## src/rtl/pipe_pkg.sv

```systemverilog
// Shared pipeline definitions: handshake stage states, the NOP control bundle
// and the packed inter-stage payload layouts that size each pipe_stage instance.
package pipe_pkg;

  typedef enum logic [1:0] {
    EMPTY = 2'd0,
    ONE   = 2'd1,
    FULL  = 2'd2
  } state_t;

  typedef struct packed {
    logic       reg_write;
    logic       mem_read;
    logic       mem_write;
    logic       mem_to_reg;
    logic       branch;
    logic       jump;
    logic       alu_src;
    logic [1:0] alu_op;
  } ctrl_t;

  localparam int    CTRL_W_PIPE = $bits(ctrl_t);
  // Every write enable and memory strobe off: safe to inject as a bubble.
  localparam ctrl_t CTRL_NOP    = '0;

  typedef struct packed {
    logic [31:0] pc;
    logic [31:0] instr;
    logic [63:0] rsvd;
  } if_id_t;

  typedef struct packed {
    logic [31:0] pc;
    logic [31:0] rs1_val;
    logic [31:0] rs2_val;
    logic [31:0] imm;
  } id_ex_t;

  typedef struct packed {
    logic [31:0] pc;
    logic [31:0] alu_res;
    logic [31:0] store_val;
    logic [4:0]  rd;
    logic [26:0] rsvd;
  } ex_mem_t;

  typedef struct packed {
    logic [31:0] pc;
    logic [31:0] alu_res;
    logic [31:0] load_val;
    logic [4:0]  rd;
    logic [26:0] rsvd;
  } mem_wb_t;

  localparam int DATA_W_PIPE = $bits(id_ex_t);

endpackage

```

## src/rtl/pipe_stage_sat_counter.sv

```systemverilog
// Saturating up-counter with asynchronous active-low reset; holds at all-ones.
module sat_counter #(
  parameter int CNT_W = 16
) (
  input  logic             clk_i,
  input  logic             rst_n_i,
  input  logic             inc_i,
  output logic [CNT_W-1:0] cnt_o
);

  logic [CNT_W-1:0] r_cnt;

  always_ff @(posedge clk_i or negedge rst_n_i) begin
    if (!rst_n_i) begin
      r_cnt <= '0;
    end else if (inc_i && (r_cnt != '1)) begin
      r_cnt <= r_cnt + 1'b1;
    end
  end

  assign cnt_o = r_cnt;

endmodule

```

## src/rtl/pipe_stage.sv

```systemverilog
// Reusable pipeline stage register: valid/ready handshake with a 2-entry skid
// buffer, flush with bubble insertion and a saturating stall-cycle counter.
module pipe_stage
  import pipe_pkg::*;
#(
  parameter int                DATA_W      = 128,
  parameter int                CTRL_W      = 9,
  parameter logic [CTRL_W-1:0] CTRL_BUBBLE = '0,
  parameter int                CNT_W       = 16
) (
  input  logic              clk_i,
  input  logic              rst_n_i,
  input  logic              in_valid_i,
  output logic              in_ready_o,
  input  logic [DATA_W-1:0] in_data_i,
  input  logic [CTRL_W-1:0] in_ctrl_i,
  input  logic              flush_i,
  output logic              out_valid_o,
  input  logic              out_ready_i,
  output logic [DATA_W-1:0] out_data_o,
  output logic [CTRL_W-1:0] out_ctrl_o,
  output logic [CNT_W-1:0]  stall_cnt_o
);

  state_t            r_state;
  logic              r_out_valid;
  logic              r_in_ready;
  logic [DATA_W-1:0] r_main_data;
  logic [CTRL_W-1:0] r_main_ctrl;
  logic [DATA_W-1:0] r_skid_data;
  logic [CTRL_W-1:0] r_skid_ctrl;

  state_t            w_next;
  logic              w_accept;
  logic              w_emit;
  logic              w_ld_main_in;
  logic              w_ld_skid_in;
  logic              w_ld_main_skid;
  logic              w_stall;

  assign w_accept = in_valid_i & r_in_ready;
  assign w_emit   = r_out_valid & out_ready_i;
  assign w_stall  = r_out_valid & ~out_ready_i;

  always_comb begin
    w_next         = r_state;
    w_ld_main_in   = 1'b0;
    w_ld_skid_in   = 1'b0;
    w_ld_main_skid = 1'b0;
    if (flush_i) begin
      // Held words die here; any accept this cycle is dropped on the floor.
      w_next = EMPTY;
    end else begin
      unique case (r_state)
        EMPTY: begin
          if (w_accept) begin
            w_next       = ONE;
            w_ld_main_in = 1'b1;
          end
        end
        ONE: begin
          if (w_accept && w_emit) begin
            w_ld_main_in = 1'b1;
          end else if (w_accept) begin
            w_next       = FULL;
            w_ld_skid_in = 1'b1;
          end else if (w_emit) begin
            w_next = EMPTY;
          end
        end
        FULL: begin
          if (w_emit) begin
            w_next         = ONE;
            w_ld_main_skid = 1'b1;
          end
        end
        default: w_next = EMPTY;
      endcase
    end
  end

  // Control state: valid and ready are precomputed from the next state so both
  // leave the block straight from flops.
  always_ff @(posedge clk_i or negedge rst_n_i) begin
    if (!rst_n_i) begin
      r_state     <= EMPTY;
      r_out_valid <= 1'b0;
      r_in_ready  <= 1'b1;
    end else begin
      r_state     <= w_next;
      r_out_valid <= (w_next != EMPTY);
      r_in_ready  <= (w_next != FULL);
    end
  end

  // Payload and control storage; flush leaves contents untouched.
  always_ff @(posedge clk_i or negedge rst_n_i) begin
    if (!rst_n_i) begin
      r_main_data <= '0;
      r_main_ctrl <= CTRL_BUBBLE;
      r_skid_data <= '0;
      r_skid_ctrl <= CTRL_BUBBLE;
    end else begin
      if (w_ld_main_in) begin
        r_main_data <= in_data_i;
        r_main_ctrl <= in_ctrl_i;
      end else if (w_ld_main_skid) begin
        r_main_data <= r_skid_data;
        r_main_ctrl <= r_skid_ctrl;
      end
      if (w_ld_skid_in) begin
        r_skid_data <= in_data_i;
        r_skid_ctrl <= in_ctrl_i;
      end
    end
  end

  sat_counter #(
    .CNT_W (CNT_W)
  ) u_stall_cnt (
    .clk_i   (clk_i),
    .rst_n_i (rst_n_i),
    .inc_i   (w_stall),
    .cnt_o   (stall_cnt_o)
  );

  assign in_ready_o  = r_in_ready;
  assign out_valid_o = r_out_valid;
  assign out_data_o  = r_main_data;
  // Bubble mux sits on the narrow control bundle only, fed purely by flops.
  assign out_ctrl_o  = r_out_valid ? r_main_ctrl : CTRL_BUBBLE;

endmodule
```

## config.mk

```make
export PLATFORM = asap7
export DESIGN_NAME = pipe_stage
export DESIGN_NICKNAME = d
export VERILOG_FILES = /design/src/rtl/pipe_pkg.sv /design/src/rtl/pipe_stage_sat_counter.sv /design/src/rtl/pipe_stage.sv
export SDC_FILE = /design/constraint.sdc
export NUM_CORES = 1
export LEC_CHECK = 0
export BUFFER_PORTS_ARGS = -buffer_cell BUFx2_ASAP7_75t_R
export CAP_MARGIN = 20
export CELL_PAD_IN_SITES_DETAIL_PLACEMENT = 0
export CELL_PAD_IN_SITES_GLOBAL_PLACEMENT = 1
export CORE_MARGIN = 1.2
export CORE_UTILIZATION = 50
export CORNER = BC
export DETAILED_ROUTE_END_ITERATION = 16
export PLACE_DENSITY_LB_ADDON = 0.3
export SLEW_MARGIN = 30
export SYNTH_ARGS = -nofsm -noshare
export SYNTH_HDL_FRONTEND = slang
export SYNTH_SLANG_ARGS = --single-unit
```

## constraint.sdc

```tcl
# times in ps, capacitances in fF
create_clock -name clk_i -period 390 [get_ports clk_i]
set_clock_uncertainty 10 [all_clocks]
set_input_delay 39 -clock clk_i [delete_from_list [all_inputs] [get_ports clk_i]]
set_output_delay 39 -clock clk_i [all_outputs]
set_load 2 [all_outputs]
```

Yosys cells after proc, flatten, opt, wreduce, memory -nomap -nowiden
Index checks and enable logic that the tools add are counted.
{ "op_classes": {"n_bitwise": 4, "reduce_logical": 5, "n_eq_ne": 4, "muxes": 22, "add_sub_neg": 1} }
{ "ops": {"columns": ["operator", "count"], "rows": [
  ["$mux 128", 2],
  ["$mux 9", 3],
  ["$add 16x1->16 const B", 1],
  ["$ne 16x16->1 const B", 1],
  ["$mux 2", 6],
  ["$mux 1", 9],
  ["$pmux 2 s3", 1],
  ["$reduce_bool 2->1", 2],
  ["$and 1x1->1", 3],
  ["$eq 2x1->1 const B", 1],
  ["$eq 2x2->1 const B", 1],
  ["$logic_and 1x1->1", 2],
  ["$logic_not 2->1", 1],
  ["$ne 2x2->1 const B", 1],
  ["$pmux 1 s2", 1],
  ["$not 1->1", 1]
]} }
{ "totals": {"word_cells": 44, "regBits": 294, "input_bits": 142} }

Logic depth before layout (Yosys ltp)
Gate-level depths: netlist of run 1.
{ "depth": {"depth_word": 7, "ltp_mapped": 7, "depth_no_buf": 4} }

By module
Synthesis of run 1 repeated with hierarchy kept, for this count alone.
{ "hier_totals": {"hier_cells": 1466, "hier_area_um2": 224.707} }
{ "by_module_without_submodules": {"columns": ["mod", "cells_each", "instances", "area_per_inst_um2", "seq_area_each_um2"], "rows": [
  ["pipe_stage", 1386, 1, 212.533, 105.384],
  ["sat_counter", 80, 1, 12.174, 6.065]
]} }

Worst setup path before layout of run 1
OpenSTA, ideal clock, no wires.
{ "synth_timing": {"kind": "register to register", "startpoint": "reg r_state[1]", "endpoint": "reg r_main_data[61], in the netlist out_data_o[61]", "path_stages_with_launch": 8, "slack_ps": 191.7, "setup_ps": 14.8, "t_arrival_ps": 173.5, "synth_period_minus_slack_ps": 198.3, "t_required_ps": 365.2, "n_path_buf": 3, "cell_sequence": "DFFASRHQNx1 INVx2 OR4x1 BUFx3 NOR2x1 BUFx2 BUFx2 AO221x2"} }
{ "synth_between": {"elab_chain_len": 4, "word_cells_on_any_way": 9, "classes_between": "2 x eq/ne; 5 x mux; 2 x reduce/logical"} }
{ "synth_rtl": {"columns": ["element", "line", "source"], "rows": [
  ["from (decl)", "pipe_stage.sv:25", "state_t r_state;"],
  ["from (signal assigned)", "pipe_stage.sv:90", "r_state <= w_next;"],
  ["$eq 2x1->1, or another cell as far along", "pipe_stage.sv:54", "unique case (r_state)"],
  ["$pmux 1 s2 or $mux 1 (tied branches)", "pipe_stage.sv:54", null],
  ["$mux 1", "pipe_stage.sv:50", "if (flush_i) begin"],
  ["$mux 128 or $reduce_bool 2->1 (tied branches)", null, null],
  ["to (signal assigned)", "pipe_stage.sv:105", "r_main_data <= in_data_i;"],
  ["to (signal assigned)", "pipe_stage.sv:108", "r_main_data <= r_skid_data;"],
  ["to (decl)", "pipe_stage.sv:28", "logic [DATA_W-1:0] r_main_data;"]
]} }
Several ways; a longest one is shown, not always the timed one.
A chain may end at the register's enable or synchronous reset.

Worst setup path in the final report of run 1
{ "layout_timing": {"startpoint": "reg r_state[1]", "endpoint": "reg r_skid_data[55]"} }
{ "layout_between": {"elab_chain_len": 3} }
{ "layout_rtl": {"columns": ["element", "line", "source"], "rows": [
  ["$eq 2x1->1", "pipe_stage.sv:54", null],
  ["$mux 1", "pipe_stage.sv:54", null],
  ["$mux 1", "pipe_stage.sv:50", null],
  ["to (signal assigned)", "pipe_stage.sv:112", "r_skid_data <= in_data_i;"],
  ["to (decl)", "pipe_stage.sv:30", "logic [DATA_W-1:0] r_skid_data;"]
]} }
Every way passes these cells.

==> flow_metrics.py, run 1 <==
metrics = {
    "run_status": {
        "status": "finished clean",
    },
    "clock_network": {
        "cts_inserted_buffers": 36,
        "root_buffer": "BUFx4",
        "cts_tree": "done",
        "path_clk_slew_ps": 12,
        "clockBufferDepth": 3,
        "htreeDepth": 2,
        "holdBufCountCts": 382,
        "cts_setup_buffers": 0,
        "clk_latency_ps": 73,
        "clock-sinks": 294,
    },
    "critical_path": {
        "regToRegEndpoint": "r_skid_data[55]",
        "critPathLaunch": "r_state[1]",
        "slowest_stage": "DFFASRHQNx1",
        "path_max_fanout": 78,
        "reg2regPathDepth": 6,
        "crit_path_end_kind": "flip-flop",
        "required_ps": 437,
        "crit_chain": "INVx2 -> OR4x2 -> BUFx6f -> OAI21x1 -> OA21x2 -> BUFx2",
        "crit_path_max_incr_delay_ps": 55,
        "endpoint": "r_skid_data[55]",
        "rrSetupSlack_ps": 48,
        "crit_arrival_ps": 389,
        "path_delay_family": "buffers and inverters",
        "worstReg2RegStart": "r_state[1]",
        "crit_type": "reg2reg",
        "crit_path_start_kind": "flip-flop",
        "path_buf_inv": 3,
        "crit_cells": 6,
    },
    "synth": {
        "synth_top_area_cell": "DFFASRHQNx1",
        "ys_async_sr_fraction_pct": 100,
        "synth_common_cells": "294 x DFFASRHQNx1, 158 x INVx1, 151 x NOR2x1",
        "avgSynthCellArea_sq_um": 0.168,
        "ys_types": 26,
        "synth.most_common_cell": "DFFASRHQNx1",
        "synth_warnings": 1,
        "synth_top_area_share_pct": 56.4,
        "synthesis.area_sq_um": 197,
        "synthTopCellsByArea": "DFFASRHQNx1 56%, AO221x1 8.6%, OAI21x1 8.3%",
        "synthCells": 1176,
        "synth_flop_cell": "DFFASRHQNx1",
        "synth-seq-cells": 294,
        "ys_seq_area_share_pct": 56.4,
    },
    "placed_design": {
        "dp_cells": 1837,
        "dp_hpwl_um": 3080,
        "gp_congestion": 0.555,
        "portBuffers": 296,
        "dpl_cell_area_sq_um": 231,
        "pre_cts_ws_ps": 103,
    },
    "floorplan": {
        "row_count": 73,
        "coreArea_sq_um": 391,
        "initial_utilization_pct": 50.6,
        "dieHeight_um": 22.3,
        "ios": 297,
        "die_width_um": 22.3,
        "die_area_sq_um": 496,
    },
    "timing": {
        "worstMarginPinSlew_ps": 311,
        "final.setup.worst_slack_ps": 48.2,
        "finalSetupTns_ps": 0,
        "setup_violations": 0,
        "grt_setup_unrepaired": "no",
        "fin_crit_sh_pct": 87.6,
        "fin_hold_ws_ps": 9.59,
        "max_slew_margin_pct": 2.85,
        "slew_viol_final": 0,
        "finalCriticalPeriod_ps": 342,
        "finalHoldViolations": 0,
        "clock.fmax_mhz": 2930,
    },
    "detailed_routing": {
        "vias": 16963,
        "antenna_left": 0,
        "dr.pass1.iters": 5,
        "drt_iter0_markers": 621,
        "drt-wirelength-per-cell_um": 2.19,
        "routed_wl_um": 5390,
        "via_per_inst": 6.89,
        "drcViolationCount": 0,
    },
    "layout": {
        "nets": 2434,
        "final_core_util_pct": 71.9,
        "drive_gt1_share_pct": 48.8,
        "postLayoutCellArea_sq_um": 281,
        "syn_to_final_growth_pct": 42.2,
        "antenna_cells": 0,
        "multi_input_area_sq_um": 70.9,
        "seq_area_sq_um": 111,
        "stdcell_count": 2462,
        "fillers": 1816,
    },
    "grt": {
        "grt_pass1_vias": 14900,
        "globalRouteTotalUtil_pct": 12.1,
        "grt_pass1_wl_um": 7910,
        "grt_max_degree": 82,
        "overflow": 0,
    },
    "power_and_ir_drop": {
        "worst_ir_drop_vdd_mv": 4.85,
        "pwr_density_cell_nw_per_um2": 17300,
        "power_mw": 4.85,
        "p_leak_nw": 123,
    },
    "min_path": {
        "hold_class": "in2reg",
    },
    "flow_run": {
        "cap_violations": 0,
    },
}
[power breakdown]
group	internal [mW]	switching, mW
combinational	1.01	0.776
clock	0.554	0.416
sequential	1.75	0.346
[registers in the layout, summed over array words and instances (netlist names)]
register,count
out_data_o,128
r_skid_data,128
u_stall_cnt.cnt_o,16
r_main_ctrl,9
r_skid_ctrl,9
r_state,2
in_ready_o,1
out_valid_o,1
[logic make-up (layout without fill, tap and decap cells)]
| group | Yosys count | in the layout | share of synthesized area (%) |
|---|---|---|---|
| AOI/OAI and AO/OA | 429 | 429 | 26.4 |
| xor gates and xnor gates | 13 | 13 | 1.07 |
| buffers and inverters | 254 | 1101 | 7.72 |
| DFF | 294 | 294 | 56.4 |
| other | 1 | 294 | 0.0221 |
| and+or+nand+nor | 185 | 185 | 8.34 |
[worst min path at each step]
stage	startpoint	end	slack, ps	cells after the start
after floorplan	rst_n_i	in_ready_o	3	0
after global placement	u_stall_cnt.cnt_o[15]	u_stall_cnt.cnt_o[15]	34	1
after detailed placement	u_stall_cnt.cnt_o[15]	u_stall_cnt.cnt_o[15]	34	1
after CTS	in_data_i[114]	r_skid_data[114]	-31	2
after global routing	in_data_i[22]	out_data_o[22]	3	5
final	in_data_i[49]	out_data_o[49]	10	5
[worst min-delay path: cells and delay by family]
kind,cells,cell delay (ps)
AO/OA/AOI/OAI,1,18
buffers and inverters,4,48
[final cells by class]
class,count,share of cell area [%]
tap,146,1.52
sequential,294,39.7
tie,294,4.58
multi-input combinational,627,25.2
clock buffer,59,3.09
timing repair buffer,879,23.3
inverter,160,2.50
clock inverter,3,0.0883
[placed cells by master (no fill, tap or decap), types with 2 or more instances in the layout]
cell type	instances
AND2x2	7
AO21x1	7
AO221x1	117
AO221x2	20
AOI211x1	2
BUFx2	869
BUFx3	9
BUFx4	5
BUFx6f	12
BUFx8	41
DFFASRHQNx1	294
INVx1	158
INVx2	2
INVx3	2
NAND2x1	2
NOR2x1	150
OA21x2	141
OAI21x1	140
OR2x2	2
OR3x1	6
OR4x1	9
OR4x2	2
OR5x1	3
TIEHIx1	294
XNOR2x1	2
XNOR2x2	11
[per-layer routing]
layer  vias up  routed length [um]  global-route usage, %
M1        5978                   -                      -
M2        9157                1660                   27.6
M3        1589                2720                   24.4
M4         239                 754                   3.17
M5           0                 248                   3.99
M6           0                   0                      0
M7           -                   0                      0
No activity file was read; power rests on OpenSTA's default activity.
==> run 2, diff against run 1 <==
- PLACE_DENSITY: unset -> 0.95
- PLACE_DENSITY_LB_ADDON: 0.3 -> unset
- SYNTH_HIERARCHICAL: unset -> 1
- SYNTH_MINIMUM_KEEP_SIZE: unset -> 0
==> flow_metrics.py, run 2 <==
metrics = {
    "synth": {
        "synth_top_area_share_pct": 49.6,
        "synthTopCellsByArea": "DFFASRHQNx1 50%, OA22x2 8.9%, AO22x2 8.4%",
        "synth.most_common_cell": "DFFASRHQNx1",
        "ys_async_sr_fraction_pct": 100,
        "ys_seq_area_share_pct": 49.6,
        "synth-seq-cells": 294,
        "synthesis.area_sq_um": 225,
        "avgSynthCellArea_sq_um": 0.153,
        "synth_top_area_cell": "DFFASRHQNx1",
        "synth_common_cells": "294 x DFFASRHQNx1, 286 x INVx1, 142 x OA21x2",
        "synthCells": 1466,
        "synth_flop_cell": "DFFASRHQNx1",
        "synth_warnings": 33,
        "ys_types": 28,
    },
    "floorplan": {
        "row_count": 77,
        "initial_utilization_pct": 51.2,
        "dieHeight_um": 23.6,
        "die_width_um": 23.6,
        "coreArea_sq_um": 439,
        "ios": 297,
        "die_area_sq_um": 557,
    },
    "power_and_ir_drop": {
        "worst_ir_drop_vdd_mv": 6.33,
        "pwr_density_cell_nw_per_um2": 15400,
        "p_leak_nw": 140,
    },
    "clock_network": {
        "path_clk_slew_ps": 11,
        "clockBufferDepth": 3,
        "cts_inserted_buffers": 36,
        "clk_latency_ps": 73,
        "htreeDepth": 2,
        "clock-sinks": 294,
        "cts_tree": "done",
        "root_buffer": "BUFx4",
    },
    "placed_design": {
        "portBuffers": 296,
        "gp_congestion": 0.536,
        "dp_hpwl_um": 3320,
    },
    "timing": {
        "worstMarginPinSlew_ps": 263,
        "finalSetupTns_ps": 0,
        "finalCriticalPeriod_ps": 350,
        "setup_violations": 0,
        "fin_hold_ws_ps": 4.00,
        "max_slew_margin_pct": 17.7,
        "fin_crit_sh_pct": 89.8,
        "finalHoldViolations": 0,
        "clock.fmax_mhz": 2850,
        "slew_viol_final": 0,
        "grt_setup_unrepaired": "no",
    },
    "detailed_routing": {
        "drt_iter0_markers": 430,
        "routed_wl_um": 5790,
        "antenna_left": 0,
        "m3_wirelength_um": 2960,
        "via_per_inst": 6.81,
        "wl_m2_um": 1900,
        "drcViolationCount": 0,
        "wl_m4_um": 633,
        "dr.pass1.iters": 4,
        "vias": 18567,
        "drt-wirelength-per-cell_um": 2.12,
    },
    "critical_path": {
        "crit_arrival_ps": 407,
        "crit_path_end_kind": "flip-flop",
        "crit_path_start_kind": "flip-flop",
        "path_buf_inv": 3,
        "slowest_stage": "OR5x2",
        "crit_path_max_incr_delay_ps": 70,
        "path_delay_family": "buffers and inverters",
        "required_ps": 446,
        "path_max_fanout": 79,
        "crit_type": "reg2reg",
        "crit_chain": "BUFx3 -> OR5x2 -> BUFx6f -> OA22x2 -> AO22x2 -> BUFx2",
    },
    "layout": {
        "antenna_cells": 0,
        "layout_common_cells": "867 x BUFx2, 294 x DFFASRHQNx1, 294 x TIEHIx1",
        "drive_gt1_share_pct": 53.1,
        "final_common_cell": "BUFx2",
        "syn_to_final_growth_pct": 35.8,
        "nets": 2691,
    },
    "grt": {
        "grt_pass1_vias": 17409,
        "globalRouteTotalUtil_pct": 11.9,
        "overflow": 0,
        "grt_max_degree": 111,
        "grt_pass1_wl_um": 8850,
    },
    "run_status": {
        "status": "finished clean",
    },
    "flow_run": {
        "cap_violations": 0,
    },
    "min_path": {
        "hold_class": "in2async",
    },
}
## run 2: cell count changes in the layout (fill, tap and decap cells not counted), sizes merged, moves of 3 or more
cell,delta
OA22,+137
NOR2,-138
INV,+128
AO22,+137
AND2,-5
XNOR2,-4
NAND2,+136
NOR3,+3
AO221,-137
OR3,+4
## run 2: kinds of logic (layout without fill, tap and decap cells)
group | after synthesis | count (layout) | share of synthesized area [%]
compound gates | 565 | 565 | 31.8
other cells | 2 | 294 | 0.0389
buf+inv | 414 | 1227 | 10.6
xor+xnor | 9 | 9 | 0.668
flops | 294 | 294 | 49.6
simple gates | 182 | 182 | 7.28
## run 2: worst min-delay path, stage by stage
cell	delay, ps
BUFx2	10
BUFx2	11
BUFx2	12
BUFx6f	13
BUFx2	18
## run 2: power by group
| part | leakage, nW | total (mW) | internal (mW) | switching (mW) |
|---|---|---|---|---|
| combinational | 98.0 | 1.78 | 1.00 | 0.775 |
| clock | 7.25 | 0.957 | 0.544 | 0.412 |
| sequential | 35.1 | 1.96 | 1.63 | 0.336 |
| total | 140 | 4.70 | 3.18 | 1.52 |
## run 2: routing by layer
metal	track usage, %	part of all wire (%)	vias to the layer above
M7	0	0	-
M2	26.5	33	10123
M1	-	-	6750
M6	0	0	0
M5	3.52	5.0	0
M3	25.4	51	1419
M4	2.78	11	275
## run 2: repair_timing
item,CTS,global route
hold buffers,436,123
setup buffers,0,0
endpoints found under the setup margin,0,0
endpoints found under the hold margin,359,86
## run 2: final cells by class
type | instances | area, sq um
clock buffers | 58 | 8.53
clock inverters | 2 | 0.146
fillers | 1989 | 134
inverters | 289 | 12.7
multi-input cells | 756 | 89.5
flip-flops and latches | 294 | 111
well taps | 154 | 4.49
tie cells | 294 | 12.9
repair buffers | 878 | 65.5
## run 2: final timing paths
check / from / to / slack (ps) / depth (start not counted)
worst max-delay path: out_valid_o / out_data_o[8] / 40 / 6
worst min-delay path: rst_n_i / in_ready_o / 4 / 5
worst max register to register: out_valid_o / out_data_o[8] / 40 / 6
worst min register to register: u_stall_cnt/cnt_o[15] / u_stall_cnt/cnt_o[15] / 31 / 1
max in group asynchronous: rst_n_i / r_skid_data[70] / 303 / 5
min in group clk_i: flush_i / r_state[1] / 6 / 5
## run 2: per-stage QoR
stage | worst slack [ps] | instances | instance area (sq um) | util (%) | total power, mW
6_report | 39.6 | 2725 | 305 | 69.5 | 4.70
5_1_grt | 53.4 | 2725 | 305 | 69.5 | 4.85
3_5_place_dp | 102 | 2106 | 256 | 58.2 | 3.48
4_1_cts | 84.2 | 2602 | 296 | 67.5 | 4.63
2_1_floorplan | 170 | 1758 | 237 | - | 3.11
3_3_place_gp | 104 | 2105 | 255 | 58.2 | 3.45
==> run 3, diff against run 2 <==
==> constraint.sdc (replaced) <==
# times in ps, capacitances in fF
create_clock -name clk_i -period 390 [get_ports clk_i]
set_clock_uncertainty 10 [all_clocks]
set_input_delay 19.5 -clock clk_i [delete_from_list [all_inputs] [get_ports clk_i]]
set_output_delay 19.5 -clock clk_i [all_outputs]
set_load 2 [all_outputs]
==> flow_metrics.py, run 3 (synthesis gave the netlist of run 2 again) <==
metrics = {
    "clock_network": {
        "clockBufferDepth": 3,
        "root_buffer": "BUFx4",
        "htreeDepth": 2,
        "clock-sinks": 294,
        "clk_latency_ps": 73,
        "cts_inserted_buffers": 37,
        "path_clk_slew_ps": 11,
        "cts_tree": "done",
    },
    "flow_run": {
        "cap_violations": 0,
    },
    "critical_path": {
        "crit_chain": "BUFx3 -> OR5x2 -> BUFx6f -> OA22x2 -> AO22x1 -> BUFx2",
        "crit_arrival_ps": 387,
        "path_delay_family": "buffers and inverters",
        "crit_path_end_kind": "flip-flop",
        "reg2regPathDepth": 6,
        "slowest_stage": "OR5x2",
        "crit_type": "reg2reg",
        "required_ps": 446,
        "crit_path_start_kind": "flip-flop",
        "crit_path_max_incr_delay_ps": 71,
        "path_buf_inv": 3,
        "path_max_fanout": 72,
        "crit_cells": 6,
    },
    "timing": {
        "finalHoldViolations": 0,
        "final.setup.worst_slack_ps": 59.3,
        "slew_viol_final": 0,
        "clock.fmax_mhz": 3020,
        "fin_crit_sh_pct": 84.8,
        "finalCriticalPeriod_ps": 331,
        "grt_setup_unrepaired": "no",
        "worstMarginPinSlew_ps": 248,
        "max_slew_margin_pct": 22.5,
        "finalSetupTns_ps": 0,
        "setup_violations": 0,
        "fin_hold_ws_ps": 6.74,
    },
    "detailed_routing": {
        "drt_iter0_markers": 536,
        "dr.pass1.iters": 5,
        "vias": 20506,
        "via_per_inst": 6.81,
        "drcViolationCount": 0,
        "drt-wirelength-per-cell_um": 2.19,
        "routed_wl_um": 6600,
        "antenna_left": 0,
    },
    "floorplan": {
        "die_width_um": 23.6,
        "row_count": 77,
        "dieHeight_um": 23.6,
        "initial_utilization_pct": 51.2,
        "ios": 297,
        "die_area_sq_um": 557,
        "coreArea_sq_um": 439,
    },
    "placed_design": {
        "pre_cts_ws_ps": 106,
        "gp_congestion": 0.544,
        "dp_hpwl_um": 3310,
        "portBuffers": 296,
        "dp_cells": 2107,
        "dpl_cell_area_sq_um": 256,
    },
    "layout": {
        "syn_to_final_growth_pct": 45.6,
        "layout_common_cells": "1140 x BUFx2, 294 x DFFASRHQNx1, 294 x TIEHIx1",
        "fillers": 1760,
        "final_common_cell": "BUFx2",
        "drive_gt1_share_pct": 57.8,
        "final_core_util_pct": 74.6,
        "postLayoutCellArea_sq_um": 327,
        "stdcell_count": 3009,
        "antenna_cells": 0,
        "nets": 2975,
    },
    "grt": {
        "grt_max_degree": 138,
        "globalRouteTotalUtil_pct": 12.1,
        "grt_pass1_vias": 17162,
        "overflow": 0,
        "grt_pass1_wl_um": 8870,
    },
    "power_and_ir_drop": {
        "power_mw": 4.92,
        "p_leak_nw": 154,
        "pwr_density_cell_nw_per_um2": 15000,
        "worst_ir_drop_vdd_mv": 6.02,
    },
    "min_path": {
        "hold_class": "in2async",
    },
    "run_status": {
        "status": "finished clean",
    },
}
run 3: cell count changes in the layout (fill, tap and decap cells not counted):
cell	previous run	this run
BUFx8	37	44
BUFx12	3	6
BUFx2	867	1140
INVx3	2	1
BUFx6f	14	16
run 3: cell type report:
| cell class | count | area [sq um] | area share [%] |
|---|---|---|---|
| multi-input cells | 756 | 89.5 | 27.4 |
| flip-flops and latches | 294 | 111 | 34.1 |
| clock inverters | 1 | 0.0729 | 0.0223 |
| clock buffers | 60 | 9.87 | 3.02 |
| well taps | 154 | 4.49 | 1.37 |
| tie cells | 294 | 12.9 | 3.93 |
| repair buffers | 1161 | 86.3 | 26.4 |
| inverters | 289 | 12.7 | 3.88 |
run 3: timing repair:
action	CTS	global route
endpoints found under the setup margin	0	0
endpoints found under the hold margin	388	190
setup buffers	0	0
hold buffers	435	405
run 3: final timing paths:
kind / startpoint / end / slack [ps]
worst max register to register: out_valid_o / out_data_o[101] / 59
worst min-delay path: rst_n_i / r_skid_ctrl[7] / 7
worst max-delay path: out_valid_o / out_data_o[101] / 59
min in group clk_i: in_data_i[51] / r_skid_data[51] / 12
worst min register to register: u_stall_cnt/cnt_o[15] / u_stall_cnt/cnt_o[15] / 34
max in group asynchronous: rst_n_i / in_ready_o / 250
run 3: metal layers:
| metal | track usage, % | wire length (um) | vias up |
|---|---|---|---|
| M1 | - | - | 7315 |
| M2 | 26.7 | 1990 | 11072 |
| M3 | 25.3 | 3440 | 1815 |
| M4 | 3.38 | 823 | 302 |
| M5 | 3.71 | 348 | 2 |
| M6 | 0 | 0 | 0 |
| M7 | 0 | 0 | - |
run 3: tightest hold or removal path: stages:
cell and delay [ps]:
BUFx2 10, BUFx2 11, BUFx2 11, BUFx2 12, BUFx6f 12, BUFx3 32
run 3: report_power, final:
| part | internal, mW | switching [mW] |
|---|---|---|
| clock | 0.648 | 0.424 |
| sequential | 1.63 | 0.345 |
| combinational | 1.05 | 0.821 |
